<file path="config.mk">
export PLATFORM = ihp-sg13g2
export DESIGN_NAME = bcd_down_counter
export DESIGN_NICKNAME = d
export VERILOG_FILES = /design/src/rtl/bcd_counter_pkg.sv /design/src/rtl/bcd_digit_down.sv /design/src/rtl/bcd_down_counter.sv
export SDC_FILE = /design/constraint.sdc
export NUM_CORES = 1
export LEC_CHECK = 0
export BUFFER_PORTS_ARGS = -buffer_cell sg13g2_buf_2
export CORE_AREA = 20 20 83 86
export CTS_CLUSTER_DIAMETER = 150
export DETAILED_ROUTE_END_ITERATION = 6
export DIE_AREA = 0 0 103 106
export HOLD_SLACK_MARGIN = 0.06
export PLACE_DENSITY = 0.79
export RECOVER_POWER = 25
export SYNTH_ARGS = -nofsm -noshare
export SYNTH_HDL_FRONTEND = slang
export SYNTH_SLANG_ARGS = --single-unit
</file>
<file path="constraint.sdc">
create_clock -name clk -period 1.1 [get_ports clk]
set_input_delay 0.22 -clock clk [delete_from_list [all_inputs] [get_ports clk]]
set_output_delay 0.22 -clock clk [all_outputs]
set_load 0.03 [all_outputs]
</file>
<file path="src/rtl/bcd_counter_pkg.sv">
// Shared types and constants for the BCD counter family.
package bcd_counter_pkg;

  localparam int unsigned DIGIT_W = 4;
  localparam logic [DIGIT_W-1:0] DIGIT_MAX = 4'd9;

  typedef enum logic [1:0] {
    IDLE,
    RUN,
    DONE
  } cnt_state_t;

  function automatic logic [DIGIT_W-1:0] clamp_digit(input logic [DIGIT_W-1:0] d);
    return (d > DIGIT_MAX) ? DIGIT_MAX : d;
  endfunction

endpackage

</file>
<file path="src/rtl/bcd_digit_down.sv">
// One BCD decade of the down counter: loads a clamped digit or decrements on borrow-in.
module bcd_digit_down
  import bcd_counter_pkg::*;
(
  input  logic               clk,
  input  logic               reset_n,
  input  logic               dec,
  input  logic               ld,
  input  logic [DIGIT_W-1:0] ld_val,
  output logic [DIGIT_W-1:0] digit,
  output logic               borrow_out
);

  always_ff @(posedge clk) begin
    if (!reset_n) begin
      digit <= '0;
    end else if (ld) begin
      digit <= clamp_digit(ld_val);
    end else if (dec) begin
      digit <= (digit == '0) ? DIGIT_MAX : digit - 4'd1;
    end
  end

  assign borrow_out = dec && (digit == '0);

endmodule

</file>
<file path="src/rtl/bcd_down_counter.sv">
// Cascaded BCD countdown timer with load, done pulse and optional periodic reload.
// Define BCD_DOWN_RELOAD_EN for periodic mode; default build is one-shot.
module bcd_down_counter
  import bcd_counter_pkg::*;
#(
  parameter int unsigned DIGITS = 2
) (
  input  logic                      clk,
  input  logic                      reset_n,
  input  logic                      load,
  input  logic [DIGIT_W*DIGITS-1:0] load_value,
  input  logic                      en,
  output logic [DIGIT_W*DIGITS-1:0] q,
  output logic                      zero,
  output logic                      running,
  output logic                      done
);

  localparam int unsigned W = DIGIT_W * DIGITS;

  cnt_state_t     state;
  logic [W-1:0]   reload_q;
  logic [W-1:0]   load_clamped;
  logic [W-1:0]   ld_val;
  logic           ld;
  logic           tick;
  logic           q_is_one;
  logic [DIGITS:0] borrow;

  always_comb begin
    load_clamped = '0;
    for (int unsigned i = 0; i < DIGITS; i++) begin
      load_clamped[i*DIGIT_W +: DIGIT_W] = clamp_digit(load_value[i*DIGIT_W +: DIGIT_W]);
    end
  end

  assign zero     = (q == '0);
  assign q_is_one = (q == W'(1));
  assign running  = (state == RUN);
  assign tick     = running && en && !load;

  // A tick at zero borrows out of every digit; that final borrow is the reload
  // trigger. RUN with q==0 is only reachable in periodic mode.
  assign borrow[0] = tick;
  assign ld        = load || borrow[DIGITS];
  assign ld_val    = load ? load_value : reload_q;

  for (genvar i = 0; i < DIGITS; i++) begin : g_digit
    bcd_digit_down u_digit (
      .clk       (clk),
      .reset_n   (reset_n),
      .dec       (borrow[i]),
      .ld        (ld),
      .ld_val    (ld_val[i*DIGIT_W +: DIGIT_W]),
      .digit     (q[i*DIGIT_W +: DIGIT_W]),
      .borrow_out(borrow[i+1])
    );
  end

  always_ff @(posedge clk) begin
    if (!reset_n) begin
      state    <= IDLE;
      done     <= 1'b0;
      reload_q <= '0;
    end else begin
      done <= 1'b0;
      if (load) begin
        if (load_value != '0) begin
          state    <= RUN;
          reload_q <= load_clamped;
        end else begin
          state <= DONE;
        end
      end else if (tick && q_is_one) begin
        done <= 1'b1;
`ifdef BCD_DOWN_RELOAD_EN
        state <= RUN;
`else
        state <= DONE;
`endif
      end
    end
  end

endmodule

</file>
==> impl_metrics.env, run 1 <==
export IMPL_die_y_um=106
export IMPL_dp_hpwl_um=3430
export IMPL_vias=1248
export IMPL_drive_gt1_frac=0.162
export IMPL_numCtsBuffers=5
export IMPL_antenna_found_initial=0
export IMPL_synthToLayoutAreaGrowth_pct=25.1
export IMPL_hold_class="input port to register"
export IMPL_drcViolationCount=0
export IMPL_tapcell_inserted=0
export IMPL_path_delay_family="simple AND/OR/NAND/NOR gates"
export IMPL_n_fill_cell=201
export IMPL_core_mm2=0.00377
export IMPL_cp_start_kind="register"
export IMPL_slowest_stage="or4_1"
export IMPL_synth_top_area_cell="dfrbpq_1"
export IMPL_globalplace_congestion=0.489
export IMPL_worstPathArrival_ns=1.15
export IMPL_pwr_density_cell_mw_per_mm2=572
export IMPL_avgSynthCellArea_um2=14.8
export IMPL_worstMarginPinSlew_ns=0.247
export IMPL_clockBufferDepth=2
export IMPL_cp_startpoint="g_digit[1].u_digit.digit[1]"
export IMPL_relSlewSlack=0.901
export IMPL_grt_pass1_vias=1183
export IMPL_ir_drop_uv=3770
export IMPL_fp_row_count=16
export IMPL_cts_clk_slew_worst_paths_ns=0.06
export IMPL_clock_latency_ns=0.20
export IMPL_drv_fanout=0
export IMPL_regArea_um2=938
export IMPL_diodes=0
export IMPL_io_buffers=22
export IMPL_grt_overflow=0
export IMPL_grt_pass1_wl_um=7010
export IMPL_ys_seq_area_frac=0.449
export IMPL_tritoncts="done"
export IMPL_htree_levels=2
export IMPL_critPathBufInv=1
export IMPL_utilization=0.687
export IMPL_cp_cell_sequence="or4_1, buf_1, nor2_1, a21oi_1, a221oi_1"
export IMPL_place_area_mm2=0.00246
export IMPL_min_from="reset_n"
export IMPL_track_usage=0.0589
export IMPL_fmax_mhz=918
export IMPL_ys_top_cells_by_area="dfrbpq_1 (45%), a21oi_1 (8.8%), o21ai_1 (6.1%)"
export IMPL_rsz0062_at_grt="true"
export IMPL_dr_first_iter_drc_count=51
export IMPL_wl_per_cell_um=22.4
export IMPL_cts_sinks=19
export IMPL_multi_input_area_mm2=0.00103
export IMPL_required_ns=1.16
export IMPL_finalCritPeriodShare=0.991
export IMPL_crit_fanout=5
export IMPL_clock_root_buffer="buf_2"
export IMPL_syn_area_mm2=0.00207
export IMPL_min_period_ns=1.09
export IMPL_yosysTopAreaCellShare=0.449
export IMPL_synthCells=140
export IMPL_maxCapViolCount=0
export IMPL_p_leak_nw=83.6
export IMPL_ant_nets=0
export IMPL_slew_violations=0
export IMPL_r2r_start="g_digit[1].u_digit.digit[1]"
export IMPL_routed_wl_um=4560
export IMPL_die_w_um=103
export IMPL_fp_dieArea_mm2=0.0109
export IMPL_grt_max_degree=9
export IMPL_slowest_delay_ns=0.25
export IMPL_nets=217
export IMPL_path_class="register to register"
export IMPL_cp_end_kind="register"
export IMPL_ys_seq_elements=19
export IMPL_synth_cell_types=27
export IMPL_status="finished clean"
export IMPL_ios=23
export IMPL_hold_viol_final=0
export IMPL_whs_ns=0.207
export IMPL_fin_skew_ns=0.00738
export IMPL_first_pass_iters=4
export IMPL_finalInstanceArea_mm2=0.00259
export IMPL_synth_top_flop_cell="dfrbpq_1"
export IMPL_yosysWarnings=1
export IMPL_setup_viol_count_final=0
export IMPL_vias_per_cell=6.12
export IMPL_start_util=0.549
==> worst min-delay path, cell delays in order <==
cell	delay, ns
buf_2	0.09
nand2_1	0.04
a21oi_1	0.03
==> cells by family after synthesis <==
group | Yosys count | share of synthesized area
DFF | 19 | 0.449
xor gates and xnor gates | 1 | 0.00701
other | 1 | 0.00350
buffers and inverters | 14 | 0.0517
AOI/OAI and AO/OA | 46 | 0.218
and+or+nand+nor | 59 | 0.271
==> path summary, 6_finish.rpt <==
check	slack [ns]	cells past startpoint	end
setup / recovery	0.01	5	g_digit[1].u_digit.digit[2]
hold / removal	0.21	3	state[1]
setup reg to reg	0.01	5	g_digit[1].u_digit.digit[2]
hold reg to reg	0.31	2	reload_q[0]
==> area by class of cell <==
cell class                      instances  share of cell area
Clock buffer                            5              0.0175
Clock inverter                          1             0.00210
Inverter                                8              0.0168
Multi-Input combinational cell        106               0.397
Sequential cell                        19               0.362
Tie cell                               19              0.0532
Timing Repair Buffer                   46               0.151
==> layer usage <==
| layer | track usage | vias up | routed length, µm |
|---|---|---|---|
| Metal1 | - | 625 | - |
| Metal4 | 0 | 0 | 207 |
| Metal3 | 0.0912 | 52 | 2050 |
| Metal5 | 0 | - | 0 |
| Metal2 | 0.154 | 571 | 2310 |
==> cells in the mapped netlist (3+ instances only) <==
library cell and instances:
nand4_1 3, a22oi_1 6, buf_1 3, nand2_1 8
nor4_1 7, a21o_1 5, o21ai_1 14, nand2b_1 4
a21oi_1 20, nor2_1 16, nor2b_1 6, inv_1 8
dfrbpq_1 19
==> repair_timing <==
item / in CTS / in global routing
gates resized for setup: 0 / 7
endpoints found under the setup margin: 1 / 5
pin swaps: 2 / 3
setup buffers: 2 / 6
hold buffers: 0 / 0
==> power breakdown <==
group          switching (mW)  internal [mW]  total [mW]
clock                   0.151         0.0931       0.244
combinational           0.151         0.0988       0.250
sequential             0.0170          0.973       0.990
total                   0.319           1.16        1.48
==> state kept, by name (all words and copies together) (netlist names) <==
signal and flops:
done 1, g_digit.u_digit.digit 8, state 2, reload_q 8
==> layout by cell type, fill, tap and decap left out, drive strengths merged, types with 2 or more instances in the layout <==
| cell type | count |
|---|---|
| nor3 | 2 |
| nand2b | 4 |
| dfrbpq | 19 |
| a21oi | 20 |
| or4 | 2 |
| nor2 | 16 |
| and3 | 2 |
| or2 | 2 |
| inv | 9 |
| nor2b | 6 |
| and2 | 2 |
| a22oi | 6 |
| nand4 | 3 |
| a21o | 5 |
| o21ai | 14 |
| nand2 | 8 |
| nor4 | 9 |
| tiehi | 19 |
| buf | 51 |
==> through the flow <==
stage / std cells / setup slack (ns) / setup TNS, ns / power [mW]
6_report: 204 / 0.0103 / 0 / 1.48
5_1_grt: 204 / -0.0255 / -0.0731 / 1.54
4_1_cts: 198 / 0.00637 / 0 / 1.47
3_5_place_dp: 190 / 0.0637 / 0 / 1.22
3_3_place_gp: 190 / 0.0793 / 0 / 1.22
2_1_floorplan: 158 / 0.00354 / 0 / 1.14
No activity file was read; power rests on OpenSTA's default activity.
==> run 2, diff against run 1 <==
Settings changed: CORE_AREA 20 20 83 86 to default, CORE_ASPECT_RATIO from default to 0.6, CORE_MARGIN from default to 20, CORE_UTILIZATION from default to 28, DIE_AREA 0 0 103 106 to default, PLACE_DENSITY 0.79 to 0.48.
==> run 2 against run 1 <==
Against the previous run:
- via count fell by 3.6%
- critical endpoint is now g_digit[1].u_digit.digit[3]
- largest power group unchanged
- design area rose by 1.4%
- sequential power about the same
- count of clock-buffer cells in the layout did not move
- clock power increased by 46%
- worst hold slack improved by 0.012 ns
- core utilization is 29 points lower
- wire length up 14%
- cell count stayed put
- power grew 7.5%
==> impl_metrics.env, run 2 (synthesis gave the netlist of run 1 again) <==
export IMPL_fmax_mhz=930
export IMPL_grt_pass1_vias=1269
export IMPL_regArea_um2=931
export IMPL_grt_use_metal3=0.0899
export IMPL_ir_drop_uv=6060
export IMPL_whs_ns=0.220
export IMPL_min_period_ns=1.08
export IMPL_fp_row_count=16
export IMPL_r2r_start="g_digit[0].u_digit.digit[2]"
export IMPL_cp_end_kind="register"
export IMPL_cp_start_kind="register"
export IMPL_grt_busiest_layer="Metal2"
export IMPL_drcViolationCount=0
export IMPL_status="finished clean"
export IMPL_finalInstanceArea_mm2=0.00263
export IMPL_dp_hpwl_um=4140
export IMPL_vias=1203
export IMPL_clockBufferDepth=2
export IMPL_synthToLayoutAreaGrowth_pct=26.9
export IMPL_clock_latency_ns=0.19
export IMPL_slew_violations=0
export IMPL_n_fill_cell=460
export IMPL_die_w_um=151
export IMPL_cp_startpoint="g_digit[0].u_digit.digit[2]"
export IMPL_first_pass_iters=4
export IMPL_layout_common_cells="buf_2 (24), a21oi_1 (20), buf_1 (20)"
export IMPL_worstMarginPinSlew_ns=0.241
export IMPL_dp_cells=195
export IMPL_layout_cells_non_filler=204
export IMPL_worstPathArrival_ns=1.14
export IMPL_track_usage=0.0465
export IMPL_grt_pass1_wl_um=8090
export IMPL_place_area_mm2=0.00254
export IMPL_required_ns=1.17
export IMPL_io_buffers=22
export IMPL_setup_tns_final_ns=0
export IMPL_pwr_density_cell_mw_per_mm2=606
export IMPL_min_from="reset_n"
export IMPL_largestRegisters="g_digit.u_digit.digit x8, reload_q x8, state x2"
export IMPL_die_y_um=107
export IMPL_ctsHoldBuffers=0
export IMPL_hold_class="input port to register"
export IMPL_globalRoutemetal2Util=0.0961
export IMPL_nets=217
export IMPL_drive_gt1_frac=0.167
export IMPL_finalCritPeriodShare=0.978
export IMPL_drv_fanout=0
export IMPL_final_common_cell="buf_2"
export IMPL_antenna_found_initial=0
export IMPL_routed_wl_um=5180
export IMPL_fin_skew_ns=0.00569
export IMPL_hold_viol_final=0
export IMPL_ant_nets=0
export IMPL_dr_first_iter_drc_count=36
export IMPL_core_mm2=0.00671
export IMPL_crit_fanout=3
export IMPL_path_class="register to register"
export IMPL_numCtsBuffers=5
export IMPL_globalplace_congestion=0.493
export IMPL_maxCapViolCount=0
export IMPL_cts_sinks=19
export IMPL_grt_max_degree=9
export IMPL_tapcell_inserted=0
export IMPL_vias_per_cell=5.90
export IMPL_fp_dieArea_mm2=0.0161
export IMPL_start_util=0.309
export IMPL_htree_levels=2
export IMPL_diodes=0
export IMPL_rsz0062_at_grt="true"
export IMPL_multi_input_area_mm2=0.00104
export IMPL_p_leak_nw=258
export IMPL_timing_final_ws_setup_ns=0.0242
export IMPL_grt_overflow=0
export IMPL_tritoncts="done"
export IMPL_ios=23
export IMPL_grt_use_metal4=0
export IMPL_clock_root_buffer="buf_4"
export IMPL_cts_clk_slew_worst_paths_ns=0.05
export IMPL_place_ws_ns=0.0228
export IMPL_relSlewSlack=0.904
export IMPL_setup_viol_count_final=0
export IMPL_wl_per_cell_um=25.4
-- run 2: cell count changes in the layout (fill, tap and decap cells not counted) --
cell / before / now
nor4_1: 7 / 6
dfrbpq_2: 4 / 0
buf_4: 1 / 6
nor2_1: 15 / 16
nor2_2: 1 / 0
buf_1: 25 / 20
nor4_2: 2 / 3
dfrbpq_1: 15 / 19
-- run 2: metal layers --
layer   up-vias  wire length [µm]
Metal5        -                 0
Metal4        0                45
Metal3       12              2830
Metal2      562              2310
Metal1      629                 -
-- run 2: layout make-up --
cell class              instances  area share
clock inverters                 1     0.00207
tie cells                      19      0.0524
clock buffers                   5      0.0276
repair buffers                 46       0.153
multi-input cells             106       0.395
inverters                       8      0.0166
flip-flops and latches         19       0.354
-- run 2: what timing repair did --
action	in CTS	in global routing
resized for setup	0	1
setup endpoints to repair	1	7
pin swaps	2	7
setup buffers	2	2
-- run 2: critical path: stages, from the launching register on --
cell and delay (ns):
dfrbpq_1 0.18, or4_1 0.24, buf_1 0.09, nor4_2 0.20, a21o_1 0.17, a21oi_1 0.07
-- run 2: metrics by stage --
stage | util | power [mW]
floorplan | - | 1.14
global placement | 0.378 | 1.24
detailed placement | 0.378 | 1.24
CTS | 0.391 | 1.59
global route | 0.392 | 1.65
finish | 0.392 | 1.59
-- run 2: worst paths after layout --
path / cells past startpoint / slack, ns / endpoint
max: 5 / 0.02 / g_digit[1].u_digit.digit[3]
min: 3 / 0.22 / g_digit[0].u_digit.digit[3]
max reg2reg: 5 / 0.02 / g_digit[1].u_digit.digit[3]
min reg2reg: 2 / 0.32 / g_digit[0].u_digit.digit[2]
-- run 2: report_power, final --
| group | internal, mW | switching, mW | total, mW |
|---|---|---|---|
| combinational | 0.0948 | 0.155 | 0.250 |
| clock | 0.170 | 0.186 | 0.357 |
| sequential | 0.973 | 0.0154 | 0.988 |
==> run 3, diff against run 2 <==
Settings changed: CORE_ASPECT_RATIO 0.6 to default.
==> run 3 against run 2 <==
Against the previous run:
- non-clock buffer count decreased by 2
- cell count decreased by 0.98%
- core utilization decreased by 2.3 points
- critical path depth unchanged
- clock power decreased by 7.6%
- register-to-register slack improved by 0.03 ns
- maximum frequency increased by 3.0%
- global-route usage decreased by 0.45 points
- combinational power decreased by 2%
- sequential power about the same
- worst setup slack improved by 0.032 ns
- first-iteration DRC count increased to 3.4 times the previous value
==> impl_metrics.env, run 3 (synthesis gave the netlist of run 1 again) <==
export IMPL_status="finished clean"
export IMPL_htree_levels=2
export IMPL_ios=23
export IMPL_cp_cell_sequence="or4_1, buf_4, nor4_2, a21o_1, a221oi_1"
export IMPL_timing_final_ws_setup_ns=0.0560
export IMPL_p_leak_nw=284
export IMPL_nets=215
export IMPL_slew_violations=0
export IMPL_cp_end_kind="register"
export IMPL_path_class="register to register"
export IMPL_tapcell_inserted=0
export IMPL_core_mm2=0.00711
export IMPL_cp_depth=5
export IMPL_setup_viol_count_final=0
export IMPL_fp_row_count=22
export IMPL_slowest_delay_ns=0.23
export IMPL_finalPower_mw=1.56
export IMPL_maxCapViolCount=0
export IMPL_reg2reg_depth=5
export IMPL_clock_root_buffer="buf_4"
export IMPL_dp_hpwl_um=3670
export IMPL_worstPathArrival_ns=1.10
export IMPL_hold_viol_final=0
export IMPL_crit_fanout=4
export IMPL_tritoncts="done"
export IMPL_utilization=0.370
export IMPL_start_util=0.292
export IMPL_min_period_ns=1.04
export IMPL_dr_first_iter_drc_count=121
export IMPL_fp_dieArea_mm2=0.0159
export IMPL_grt_overflow=0
export IMPL_finalCritPeriodShare=0.949
export IMPL_n_fill_cell=483
export IMPL_diodes=0
export IMPL_setup_tns_final_ns=0
export IMPL_path_delay_family="simple AND/OR/NAND/NOR gates"
export IMPL_cts_clk_slew_worst_paths_ns=0.04
export IMPL_cts_sinks=19
export IMPL_globalplace_congestion=0.487
export IMPL_vias=1163
export IMPL_wl_per_cell_um=22.8
export IMPL_clock_latency_ns=0.19
export IMPL_first_pass_iters=4
export IMPL_pwr_density_cell_mw_per_mm2=596
export IMPL_place_ws_ns=0.0532
export IMPL_grt_max_degree=9
export IMPL_synthToLayoutAreaGrowth_pct=26.7
export IMPL_whs_ns=0.226
export IMPL_track_usage=0.0419
export IMPL_drcViolationCount=0
export IMPL_vias_per_cell=5.76
export IMPL_whs_path_depth=3
export IMPL_io_buffers=22
export IMPL_clockBufferDepth=2
export IMPL_ir_drop_uv=2930
export IMPL_die_y_um=126
export IMPL_largestRegisters="g_digit.u_digit.digit x8, reload_q x8, state x2"
export IMPL_antenna_found_initial=0
export IMPL_cp_start_kind="register"
export IMPL_slowest_stage="or4_1"
export IMPL_relSlewSlack=0.924
export IMPL_ctsHoldBuffers=0
export IMPL_final_common_cell="buf_1"
export IMPL_critPathBufInv=1
export IMPL_numCtsBuffers=5
export IMPL_fmax_mhz=958
export IMPL_grt_pass1_vias=1190
export IMPL_fin_skew_ns=0.00639
export IMPL_routed_wl_um=4610
export IMPL_layout_common_cells="buf_1 (21), a21oi_1 (20), buf_2 (20)"
export IMPL_ant_nets=0
export IMPL_drive_gt1_frac=0.158
export IMPL_drv_fanout=0
export IMPL_grt_pass1_wl_um=7360
export IMPL_worstMarginPinSlew_ns=0.191
export IMPL_hold_class="input port to register"
export IMPL_die_w_um=126
export IMPL_required_ns=1.16
export IMPL_rsz0062_at_grt="true"
-- run 3: cell type report --
cell class                 instances  area (µm²)  share of cell area
timing repair buffer              44         396               0.151
clock buffer                       5        72.6              0.0276
inverter                           8        43.5              0.0166
tie                               19         138              0.0525
clock inverter                     1        5.44             0.00207
multi-input combinational        106        1040               0.395
sequential                        19         933               0.355
-- run 3: where the power goes --
| group | internal (mW) | switching, mW |
|---|---|---|
| Sequential | 0.975 | 0.0146 |
| Combinational | 0.0959 | 0.149 |
| Clock | 0.170 | 0.160 |
-- run 3: tightest hold or removal path, stage by stage --
cell and delay [ns]:
buf_2 0.09, nand2_1 0.04, a21oi_1 0.03
-- run 3: per-stage QoR --
step	cell area (µm²)	instances
after CTS	2620	202
after global routing	2630	202
final	2630	202
after floorplan	2200	158
after global placement	2510	193
after detailed placement	2510	193
-- run 3: worst paths after layout --
path	from	to	slack [ns]
setup / recovery	g_digit[0].u_digit.digit[1]	g_digit[1].u_digit.digit[2]	0.06
hold / removal	reset_n	state[1]	0.23
setup reg to reg	g_digit[0].u_digit.digit[1]	g_digit[1].u_digit.digit[2]	0.06
hold reg to reg	state[1]	state[1]	0.30
-- run 3: metal layers --
metal | wire length, µm | track usage | vias to the layer above
Metal5 | 15 | 0 | -
Metal4 | 92 | 0 | 2
Metal3 | 2200 | 0.0708 | 24
Metal2 | 2300 | 0.101 | 517
Metal1 | - | - | 620
-- run 3: timing repair --
item / in CTS / in global routing
gates resized for setup: 0 / 2
pin swaps: 2 / 4
endpoints found under the hold margin: 0 / 0
setup buffers: 3 / 0
endpoints found under the setup margin: 1 / 5
